--- src/rtl/sqrt_pkg.sv ---
// Shared widths, result payload and FSM encoding for the sqrt request front-end.
package sqrt_pkg;

  localparam int unsigned OPERAND_W = 16;
  localparam int unsigned ROOT_W    = 8;

  typedef enum logic [1:0] {
    IDLE  = 2'd0,
    ISSUE = 2'd1,
    WAIT  = 2'd2,
    HOLD  = 2'd3
  } seq_state_t;

  typedef struct packed {
    logic              timeout;
    logic              error;
    logic [ROOT_W-1:0] root;
  } seq_res_t;

endpackage

--- src/rtl/sqrt_req_fifo.sv ---
// Synchronous operand FIFO; power-of-two depth, registered full/empty flags.
module sqrt_req_fifo #(
  parameter int unsigned DEPTH = 4,
  parameter int unsigned WIDTH = 16
) (
  input  logic             clk,
  input  logic             rst,
  input  logic             push_i,
  input  logic             pop_i,
  input  logic [WIDTH-1:0] data_i,
  output logic [WIDTH-1:0] head_c,
  output logic             full_o,
  output logic             empty_o
);

  localparam int unsigned PTR_W = (DEPTH > 1) ? $clog2(DEPTH) : 1;
  localparam int unsigned CNT_W = $clog2(DEPTH + 1);

  logic [WIDTH-1:0] mem_q [DEPTH];
  logic [PTR_W-1:0] wr_ptr_q, wr_ptr_d;
  logic [PTR_W-1:0] rd_ptr_q, rd_ptr_d;
  logic [CNT_W-1:0] count_q, count_d;
  logic             full_q, full_d;
  logic             empty_q, empty_d;
  logic             do_push;
  logic             do_pop;

  assign do_push = push_i && !full_q;
  assign do_pop  = pop_i && !empty_q;

  // Pointers wrap naturally because DEPTH is a power of two.
  always_comb begin
    wr_ptr_d = wr_ptr_q;
    rd_ptr_d = rd_ptr_q;
    count_d  = count_q;
    if (do_push) wr_ptr_d = wr_ptr_q + PTR_W'(1);
    if (do_pop)  rd_ptr_d = rd_ptr_q + PTR_W'(1);
    case ({do_push, do_pop})
      2'b10:   count_d = count_q + CNT_W'(1);
      2'b01:   count_d = count_q - CNT_W'(1);
      default: count_d = count_q;
    endcase
    full_d  = (count_d == CNT_W'(DEPTH));
    empty_d = (count_d == '0);
  end

  always_ff @(posedge clk or posedge rst) begin
    if (rst) begin
      wr_ptr_q <= '0;
      rd_ptr_q <= '0;
      count_q  <= '0;
      full_q   <= 1'b0;
      empty_q  <= 1'b1;
    end else begin
      wr_ptr_q <= wr_ptr_d;
      rd_ptr_q <= rd_ptr_d;
      count_q  <= count_d;
      full_q   <= full_d;
      empty_q  <= empty_d;
    end
  end

  always_ff @(posedge clk) begin
    if (do_push) mem_q[wr_ptr_q] <= data_i;
  end

  assign head_c  = mem_q[rd_ptr_q];
  assign full_o  = full_q;
  assign empty_o = empty_q;

endmodule

--- src/rtl/sqrt_req_sequencer.sv ---
// Request front-end for sqrt_calculator: buffers operands, runs one core op at a time.
// Define SQRT_SEQ_STATS_EN to add saturating ok/error/timeout result counters.
module sqrt_req_sequencer
  import sqrt_pkg::*;
#(
  parameter int unsigned FIFO_DEPTH = 4,
  parameter int unsigned TIMEOUT    = 32
) (
  input  logic                 clk,
  input  logic                 rst,
  input  logic                 in_valid,
  output logic                 in_ready,
  input  logic [OPERAND_W-1:0] in_data,
  output logic                 core_start,
  output logic [OPERAND_W-1:0] core_in,
  input  logic [ROOT_W-1:0]    core_out,
  input  logic                 core_error,
  input  logic                 core_done,
  output logic                 res_valid,
  input  logic                 res_ready,
  output logic [ROOT_W-1:0]    res_root,
  output logic                 res_error,
  output logic                 res_timeout,
  output logic                 busy
`ifdef SQRT_SEQ_STATS_EN
  ,
  output logic [15:0]          stat_ok_cnt,
  output logic [15:0]          stat_err_cnt,
  output logic [15:0]          stat_to_cnt
`endif
);

  localparam int unsigned TMR_W = (TIMEOUT > 1) ? $clog2(TIMEOUT) : 1;

  seq_state_t           state_q, state_d;
  logic [OPERAND_W-1:0] op_q, op_d;
  logic [TMR_W-1:0]     timer_q, timer_d;
  seq_res_t             res_q, res_d;
  logic                 res_valid_q, res_valid_d;
  logic                 core_start_q, core_start_d;

  logic                 fifo_pop;
  logic [OPERAND_W-1:0] fifo_head;
  logic                 fifo_full;
  logic                 fifo_empty;

  sqrt_req_fifo #(
    .DEPTH (FIFO_DEPTH),
    .WIDTH (OPERAND_W)
  ) u_fifo (
    .clk     (clk),
    .rst     (rst),
    .push_i  (in_valid),
    .pop_i   (fifo_pop),
    .data_i  (in_data),
    .head_c  (fifo_head),
    .full_o  (fifo_full),
    .empty_o (fifo_empty)
  );

  // Zero operands bypass the core entirely to avoid its divide-by-zero.
  always_comb begin
    state_d      = state_q;
    op_d         = op_q;
    timer_d      = timer_q;
    res_d        = res_q;
    res_valid_d  = res_valid_q;
    core_start_d = 1'b0;
    fifo_pop     = 1'b0;
    unique case (state_q)
      IDLE: begin
        if (!fifo_empty) begin
          fifo_pop = 1'b1;
          op_d     = fifo_head;
          if (fifo_head == '0) begin
            res_d       = '0;
            res_valid_d = 1'b1;
            state_d     = HOLD;
          end else begin
            core_start_d = 1'b1;
            state_d      = ISSUE;
          end
        end
      end
      ISSUE: begin
        timer_d = '0;
        state_d = WAIT;
      end
      WAIT: begin
        if (core_done) begin
          res_d.timeout = 1'b0;
          res_d.error   = core_error;
          res_d.root    = core_error ? '0 : core_out;
          res_valid_d   = 1'b1;
          state_d       = HOLD;
        end else if (timer_q == TMR_W'(TIMEOUT - 1)) begin
          res_d         = '0;
          res_d.timeout = 1'b1;
          res_valid_d   = 1'b1;
          state_d       = HOLD;
        end else begin
          timer_d = timer_q + TMR_W'(1);
        end
      end
      HOLD: begin
        if (res_ready) begin
          res_d       = '0;
          res_valid_d = 1'b0;
          state_d     = IDLE;
        end
      end
      default: state_d = IDLE;
    endcase
  end

  always_ff @(posedge clk or posedge rst) begin
    if (rst) begin
      state_q      <= IDLE;
      op_q         <= '0;
      timer_q      <= '0;
      res_q        <= '0;
      res_valid_q  <= 1'b0;
      core_start_q <= 1'b0;
    end else begin
      state_q      <= state_d;
      op_q         <= op_d;
      timer_q      <= timer_d;
      res_q        <= res_d;
      res_valid_q  <= res_valid_d;
      core_start_q <= core_start_d;
    end
  end

  assign in_ready    = !fifo_full;
  assign core_start  = core_start_q;
  assign core_in     = op_q;
  assign res_valid   = res_valid_q;
  assign res_root    = res_q.root;
  assign res_error   = res_q.error;
  assign res_timeout = res_q.timeout;
  assign busy        = (state_q != IDLE) || !fifo_empty;

`ifdef SQRT_SEQ_STATS_EN
  logic [15:0] ok_cnt_q;
  logic [15:0] err_cnt_q;
  logic [15:0] to_cnt_q;
  logic        res_hs;

  assign res_hs = res_valid_q && res_ready;

  // Zero-operand results carry neither flag, so they land in the ok class.
  always_ff @(posedge clk or posedge rst) begin
    if (rst) begin
      ok_cnt_q  <= '0;
      err_cnt_q <= '0;
      to_cnt_q  <= '0;
    end else if (res_hs) begin
      if (res_q.timeout) begin
        if (to_cnt_q != 16'hFFFF) to_cnt_q <= to_cnt_q + 16'd1;
      end else if (res_q.error) begin
        if (err_cnt_q != 16'hFFFF) err_cnt_q <= err_cnt_q + 16'd1;
      end else begin
        if (ok_cnt_q != 16'hFFFF) ok_cnt_q <= ok_cnt_q + 16'd1;
      end
    end
  end

  assign stat_ok_cnt  = ok_cnt_q;
  assign stat_err_cnt = err_cnt_q;
  assign stat_to_cnt  = to_cnt_q;
`endif

endmodule

--- config.mk ---
export PLATFORM = asap7
export DESIGN_NAME = sqrt_req_sequencer
export DESIGN_NICKNAME = d
export VERILOG_FILES = /design/src/rtl/sqrt_pkg.sv /design/src/rtl/sqrt_req_fifo.sv /design/src/rtl/sqrt_req_sequencer.sv
export SDC_FILE = /design/constraint.sdc
export NUM_CORES = 1
export LEC_CHECK = 0
export BUFFER_PORTS_ARGS = -buffer_cell BUFx2_ASAP7_75t_R
export CORE_MARGIN = 2.5
export CORE_UTILIZATION = 40
export CORNER = BC
export CTS_CLUSTER_SIZE = 40
export DETAILED_ROUTE_END_ITERATION = 8
export GPL_TIMING_DRIVEN = 1
export MAX_ROUTING_LAYER = M5
export PLACE_DENSITY = 0.64
export SETUP_SLACK_MARGIN = 15.0
export SYNTH_ARGS = -nofsm -noshare
export SYNTH_HDL_FRONTEND = slang
export SYNTH_SLANG_ARGS = --single-unit
--- constraint.sdc ---
# times in ps, capacitances in fF
create_clock -name clk -period 270 [get_ports clk]
set_input_delay 54 -clock clk [delete_from_list [all_inputs] [get_ports clk]]
set_output_delay 54 -clock clk [all_outputs]
set_load 0.5 [all_outputs]
# After elaboration in Yosys (flattened, before gate mapping)
# Memory sizes are Yosys's and may differ from the RTL's.
# Index checks and enable logic that the tools add are counted.
word_totals:
  reg_bits: 44
  ramBits: 64
  inputBits: 30
  output_inout_bits: 30
  elab_cells: 78
  n_memories: 1
op_classes:
  add_sub_neg: 5
  eq_ne: 13
  muxes: 30
  bitwise: 1
  n_reduce_logical: 15
mem_list:
  columns: ["name", "depth", "word_bits", "read_ports", "rd_ports_with_merged_regs", "write_ports", "line_no", "text"]
  rows:
  - ["u_fifo.mem_q", 4, 16, 1, 0, 1, "sqrt_req_fifo.sv:19", "logic [WIDTH-1:0] mem_q [DEPTH];"]
op_table:
  columns: ["cell", "count"]
  rows:
  - ["10-bit 2-to-1 mux", 5]
  - ["10-bit one-hot mux with 3 select lines", 1]
  - ["16-bit zero test", 1]
  - ["1-bit 2-to-1 mux", 12]
  - ["2-bit 2-to-1 mux", 5]
  - ["5-bit 2-to-1 mux", 2]
  - ["2-bit inequality test, second input constant", 5]
  - ["5-bit one-hot mux with 2 select lines", 1]
  - ["8-bit 2-to-1 mux", 1]
  - ["2-bit one-hot mux with 4 select lines", 1]
  - ["2-bit equality test, second input constant", 3]
  - ["3-bit one-hot mux with 2 select lines", 1]
  - ["3-bit AND reduction", 2]
  - ["5-bit by 1-bit adder with 5-bit output, second input constant", 1]
  - ["5-bit equality test, second input constant", 1]
  - ["5-bit AND reduction", 1]
  - ["2-bit by 1-bit adder with 2-bit output, second input constant", 2]
  - ["2-bit by 1-bit equality test with 1-bit output, second input constant", 2]
  - ["2-bit nonzero test", 2]
  - ["3-bit by 1-bit adder with 3-bit output, second input constant", 1]
  - ["3-bit equality test, second input constant", 1]
  - ["3-bit zero test", 1]
  - ["3-bit inequality test, second input constant", 1]
  - ["1-bit one-hot mux with 3 select lines", 1]
  - ["8 further kinds", 10]

# Logic depth before layout (Yosys ltp)
# Gate-level depths: netlist of the first run.
logic_depth:
  ltp_word: 6
  depth_mapped: 9
  mapped_depth_nobuf: 6

# By module
# A second synthesis of the first run with hierarchy kept.
unflattened:
  cells_unflattened: 539
  area_unflattened_um2: 73.133
by_module_without_submodules:
  columns: ["module", "n_inst", "cells_per_inst", "area_per_inst_um2", "seq_area_each_um2"]
  rows:
  - ["sqrt_req_fifo", 1, 377, 49.135, 22.074]
  - ["sqrt_req_sequencer", 1, 162, 23.999, 13.268]

# Worst setup path after synthesis of the first run
# No wires, ideal clock.
synth_timing:
  path_kind: "flip-flop to flip-flop"
  startpoint: "register u_fifo.rd_ptr_q[0]"
  endpoint: "register res_valid_q, in the netlist res_valid"
  setup_time_ps: 14.9
  arrival_time_ps: 198.0
  required_time_ps: 255.1
  path_slack_ps: 57.1
  path_stages_with_launch: 9
  n_path_buf: 2
  synth_period_minus_slack_ps: 212.9
  path_cell_list: "DFFASRHQNx1 > BUFx6f > INVx5 > BUFx6f > AO211x2 > AND4x1 > AND5x2 > AO21x2 > AO221x1"
synth_via:
  elab_chain_len: 4
synth_rtl:
  columns: ["element", "line_no", "text"]
  rows:
  - ["start, declared", "sqrt_req_fifo.sv:21", "logic [PTR_W-1:0] rd_ptr_q, rd_ptr_d;"]
  - ["start signal, assigned", "sqrt_req_fifo.sv:56", "rd_ptr_q <= rd_ptr_d;"]
  - ["memory read 4 x 16 bit", null, null]
  - ["16-bit zero test", "sqrt_req_sequencer.sv:75", "if (fifo_head == '0) begin"]
  - ["2-bit inequality test (no source line)", null, null]
  - ["5-bit AND reduction (no source line)", null, null]
  - ["end signal, assigned", "sqrt_req_sequencer.sv:129", "res_valid_q <= res_valid_d;"]
  - ["end, declared", "sqrt_req_sequencer.sv:39", "logic res_valid_q, res_valid_d;"]
# Every way passes these cells.
# A chain may end at the register's enable or synchronous reset.

# Final worst setup path of the first run
layout_timing:
  startpoint: "register u_fifo.rd_ptr_q[0]"
  endpoint: "register res_q, in the netlist res_root[0]"
layout_via:
  elab_chain_len: 4
layout_rtl:
  columns: ["element", "line_no", "text"]
  rows:
  - ["memory read 4 x 16 bit", null, null]
  - ["16-bit zero test", "sqrt_req_sequencer.sv:75", null]
  - ["2-bit inequality test (no source line)", null, null]
  - ["5-bit AND reduction (no source line)", null, null]
  - ["end signal, assigned", "sqrt_req_sequencer.sv:128", "res_q <= res_d;"]
  - ["end, declared", "sqrt_req_sequencer.sv:38", "seq_res_t res_q, res_d;"]
# Every way passes these cells.

==> results of run 1 <==
==> worst max-delay path: stages (launching register included) <==
cell         delay (ps)
DFFASRHQNx1          47
BUFx4f               24
INVx8                18
AO211x2              28
AND4x1               26
AND5x2               32
AO21x2               20
BUFx3                24
OAI21x1              10
==> routing by layer <==
layer  wire length [um]  track usage [%]  vias to the layer above
M7                    0                -                        -
M6                    0                -                        0
M5                   35             1.08                        0
M4                  131             2.23                       26
M3                  620             8.89                      191
M2                  626             12.3                     2561
M1                    -                -                     1880
==> final timing paths <==
check,start,cells after the start,endpoint
setup / recovery,u_fifo.rd_ptr_q[0],8,res_root[0]
hold / removal,in_data[2],2,u_fifo.mem_q[0][2]
setup reg to reg,u_fifo.rd_ptr_q[0],8,res_root[0]
hold reg to reg,core_in[6],1,core_in[6]
max in group asynchronous,rst,3,res_root[0]
min in group asynchronous,rst,2,core_in[13]
==> power by group <==
group	total (W)	internal, W	switching [W]	leakage (nW)
clock network	0.000291	0.000101	0.000191	0.979
logic	0.00149	0.000787	0.000707	27.9
registers	0.00136	0.00110	0.000261	15.0
==> cell usage in the layout, fill, tap and decap left out, drive strengths merged <==
master,netlist,final
TIEHI,1,44
XOR2,3,3
OR2,4,4
OR4,3,3
XNOR2,6,6
AND4,12,12
AO32,1,1
OA21,17,17
AOI22,1,1
NOR2,72,72
DFFASRHQN,44,44
AND2,30,30
AND5,2,2
INV,53,57
OR3,8,8
NAND2,22,22
OAI21,11,11
DFFHQN,64,64
BUF,32,83
AO21,72,72
OA211,8,8
AO221,1,1
AO211,24,24
AND3,21,21
AOI21,12,12
==> cells by family after synthesis <==
kind of cell,Yosys count,share of synthesized area [%]
AOI/OAI and AO/OA,147,23.3
xor gates and xnor gates,9,1.91
buffers and inverters,85,7.12
DFF,108,46.7
other,1,0.0577
and+or+nand+nor,174,20.9
==> final cells by class <==
class / count / area (um2) / share of cell area (%)
sequential: 108 / 35.3 / 41.9
tie: 44 / 1.92 / 2.28
multi-input combinational: 330 / 35.0 / 41.4
timing repair buffer: 71 / 5.44 / 6.44
tap: 100 / 2.92 / 3.45
clock buffer: 12 / 1.14 / 1.35
clock inverter: 4 / 0.262 / 0.311
inverter: 53 / 2.46 / 2.92
==> metrics by stage <==
stage | instances | total power, W
after floorplan | 567 | 0.00270
after global placement | 706 | 0.00286
after detailed placement | 706 | 0.00288
after CTS | 722 | 0.00316
after global routing | 722 | 0.00327
final | 722 | 0.00314
==> sequential cells by signal (all words and copies together) (netlist names) <==
register / count
res_root: 8
timer_q: 5
core_in: 16
res_valid: 1
res_timeout: 1
u_fifo.empty_o: 1
u_fifo.rd_ptr_q: 2
u_fifo.count_q: 3
res_error: 1
u_fifo.mem_q: 64
u_fifo.full_o: 1
core_start: 1
state_q: 2
u_fifo.wr_ptr_q: 2
==> impl_metrics.tcl, run 1 <==
set metrics [dict create \
    grt_pass1_wl_mm 2.27 \
    place_congestion 0.614 \
    synth-seq-cells 108 \
    hold_buffers 0 \
    postCtsSetupBuffers 0 \
    synth_flop_cell "DFFHQNx1" \
    nFillCells 934 \
    hold_violations 0 \
    grt-ovfl-total 0 \
    grt_util_all_layers_pct 6.51 \
    p_per_area_nw_per_um2 37200 \
    synth_commonest_cells "NOR2x1, AO21x1, DFFHQNx1, INVx1, DFFASRHQNx1" \
    worstMarginPinSlew_ps 124 \
    placed_area_um2 83.0 \
    fmax_mhz 4070 \
    post-route-min-period_ps 246 \
    irDropWorstVdd_mv 8.34 \
    fp.dieArea_um2 352 \
    port_buffers 59 \
    dr.pass1.iters 3 \
    drc 0 \
    postSynth.asyncResetShare_pct 40.7 \
    finalSetupViolCount 0 \
    dp_worst_setup_slack_ps 25.2 \
    post-route-period-util_pct 91.0 \
    yosysMostFrequentCell "NOR2x1" \
    layout-drive-gt1-share_pct 29.4 \
    worst_hold_slack_ps 17.7 \
    relSlewSlack_pct 61.4 \
    synth_area_leaders "DFFHQNx1, DFFASRHQNx1, NOR2x1" \
    syn2layout_area_growth_pct 11.5 \
    clockBufferDepth 2 \
    viasPerCell 6.45 \
    wl_per_cell_um 1.96 \
    fp.dieW_um 18.8 \
    stdcell_area_um2 84.4 \
    worstSetupEndpointType "flop" \
    status "completed" \
    cap_viol_max_count 0 \
    cts_made_buffers 9 \
    cts_tree "done" \
    grt_max_degree 33 \
    syn_area_um2 75.7 \
    post-route-util_pct 45.6 \
    nets 647 \
    avgSynthCellArea_um2 0.145 \
    critPathRequiredTime_ps 315 \
    hpwlAfterDp_mm 1.07 \
    start_util_pct 40.9 \
    ant_nets 0 \
    synthDistinctLibCells 31 \
    drv_slew 0 \
    yosys_warnings 1 \
    core_area_um2 185 \
    critPathMaxFanout 25 \
    cts-resized-gates 0 \
    pin_count 60 \
    cts.reportedPaths.clkPinSlew_ps 24 \
    drt_iter0_markers 80 \
    critPathKind "flop to flop" \
    worst_slack_ps 24.3 \
    clk_latency_ps 51 \
    synth_top_area_share_pct 24.6 \
    seq_area_frac_synth_pct 46.7 \
    drt-total-wl_mm 1.41 \
    num_vias 4658 \
    n_antenna_cell 0 \
    hp-class "input pin to flop" \
    h-tree-depth 3 \
    cts-root-buf "BUFx4" \
    cts_sinks 108 \
    core.rowCount 50 \
    synth_top_area_cell "DFFHQNx1" \
    rrSetupSlack_ps 24 \
    arrival_ps 290 \
    syn-instance-count 524 \
    worstSetupStartpointType "flop" \
    rsz0062_at_grt "no" \
    setup_tns_ps 0 \
    cellLeakagePower_nw 43.9 \
    finClkSkew_ps 4.66 \
    die_y_um 18.8 \
    grt_pass1_vias 4239 \
]
No activity file was read; power rests on OpenSTA's default activity.
==> run 2, diff against run 1 <==
Settings changed: BUFFER_PORTS_ARGS -buffer_cell BUFx2_ASAP7_75t_R to -buffer_cell BUFx3_ASAP7_75t_R.
==> run 2 against run 1 <==
Compared with the run above:
- count of clock-buffer cells in the layout shrank 2
- sequential power is essentially flat
- final cell count is the same
- combinational power grew 3%
- first-iteration DRC count shrank 20%
- via count shrank 2.0%
- clock power grew 12%
- maximum frequency shrank 0.67%
- clock skew shrank 0.55 ps
- critical path depth is the same
==> impl_metrics.tcl, run 2 (synthesis results as in run 1) <==
set metrics [dict create \
    die_y_um 18.8 \
    finClkSkew_ps 4.11 \
    start_util_pct 40.9 \
    dr.pass1.iters 3 \
    hold_buffers 0 \
    num_vias 4564 \
    h-tree-depth 3 \
    critPathRequiredTime_ps 315 \
    drt-total-wl_mm 1.44 \
    worstMarginPinSlew_ps 117 \
    fp.dieW_um 18.8 \
    hold_violations 0 \
    grt_pass1_vias 4416 \
    wl_per_cell_um 1.99 \
    critPathMaxStageDelay_ps 64 \
    regMostFlops "u_fifo.mem_q" \
    postCtsSetupBuffers 0 \
    largest_reg_flops 64 \
    viasPerCell 6.32 \
    cts.reportedPaths.clkPinSlew_ps 23 \
    cts-root-buf "BUFx4" \
    fp.dieArea_um2 352 \
    final_cell_mix "NOR2x1, AO21x1, BUFx3, DFFHQNx1, INVx1" \
    post-route-min-period_ps 247 \
    setup_tns_ps 0 \
    cts_sinks 108 \
    clk_latency_ps 51 \
    cts_tree "done" \
    clockBufferDepth 2 \
    dp.cells 705 \
    critPathMaxFanout 17 \
    instances_no_fill 722 \
    syn2layout_area_growth_pct 13.1 \
    n_antenna_cell 0 \
    grt-ovfl-total 0 \
    fmax_mhz 4040 \
    port_buffers 59 \
    ant_nets 0 \
    hp-class "input pin to flop" \
    worst_hold_slack_ps 15.5 \
    rsz0062_at_grt "no" \
    irDropWorstVdd_mv 6.34 \
    core.rowCount 50 \
    arrival_ps 293 \
    crit_path_top_delay_cell "DFFASRHQNx1" \
    nets 647 \
    finalSetupViolCount 0 \
    drt_iter0_markers 64 \
    status "completed" \
    cts-resized-gates 0 \
    post-route-period-util_pct 91.6 \
    layout-drive-gt1-share_pct 29.6 \
    drv_slew 0 \
    hpwlAfterDp_mm 1.06 \
    cap_viol_max_count 0 \
    worst_slack_ps 22.6 \
    pin_count 60 \
    nFillCells 922 \
    crit_family "simple AND/OR/NAND/NOR gates" \
    critPathKind "flop to flop" \
    core_area_um2 185 \
    cellLeakagePower_nw 45.8 \
    p_per_area_nw_per_um2 37600 \
    drc 0 \
    worstSetupStartpointType "flop" \
    grt_max_degree 45 \
    grt_util_all_layers_pct 6.45 \
    crit_chain "BUFx4f -> AND2x2 -> AO211x2 -> AND4x1 -> AND5x2 -> AO21x2 -> BUFx3 -> OAI21x1" \
    rrSetupSlack_ps 23 \
    placed_area_um2 83.9 \
    cts_made_buffers 9 \
    stdcell_area_um2 85.7 \
    worstSetupEndpointType "flop" \
    relSlewSlack_pct 63.6 \
    place_congestion 0.569 \
    dp_worst_setup_slack_ps 25.1 \
    crit_buf_inv 2 \
    grt_pass1_wl_mm 2.25 \
    final_common_cell "NOR2x1" \
]
[run 2: area by class of cell]
type / instances / area [um2] / share of cell area (%)
Clock inverter: 6 / 0.496 / 0.579
Multi-Input combinational cell: 330 / 35.0 / 40.8
Timing Repair Buffer: 71 / 6.47 / 7.55
Tie cell: 44 / 1.92 / 2.25
Inverter: 53 / 2.42 / 2.82
Tap cell: 100 / 2.92 / 3.40
Sequential cell: 108 / 35.3 / 41.2
Clock buffer: 10 / 1.15 / 1.34
[run 2: worst paths after layout]
check                                        start                 end  depth (start not counted)
worst max register to register  u_fifo.rd_ptr_q[0]         res_root[7]                          8
worst min-delay path                    in_data[0]  u_fifo.mem_q[2][0]                          2
max in group asynchronous                      rst      u_fifo.empty_o                          3
worst min register to register          core_in[9]          core_in[9]                          1
worst max-delay path            u_fifo.rd_ptr_q[0]         res_root[7]                          8
min in group asynchronous                      rst         core_in[14]                          3
[run 2: per-stage QoR]
stage / total power [W] / utilization, %
2_1_floorplan: 0.00270 / -
5_1_grt: 0.00335 / 46.3
3_3_place_gp: 0.00290 / 45.3
3_5_place_dp: 0.00292 / 45.3
6_report: 0.00322 / 46.3
4_1_cts: 0.00323 / 46.2
[run 2: routing by layer]
layer / global-route usage, % / up-vias / routed length, um
M2: 11.7 / 2495 / 638
M7: - / - / 0
M4: 1.75 / 36 / 106
M1: - / 1880 / -
M5: 1.67 / 0 / 48
M3: 9.16 / 153 / 644
M6: - / 0 / 0
[run 2: where the power goes]
part / total (W) / internal (W) / switching (W)
Sequential: 0.00136 / 0.00110 / 0.000264
Combinational: 0.00153 / 0.000827 / 0.000707
Clock: 0.000327 / 0.000119 / 0.000207
Total: 0.00322 / 0.00204 / 0.00118
[run 2: worst reg2reg max path: stages, from the launching register on]
cell	delay, ps
DFFASRHQNx1	64
BUFx4f	31
AND2x2	19
AO211x2	18
AND4x1	24
AND5x2	33
AO21x2	18
BUFx3	23
OAI21x1	12
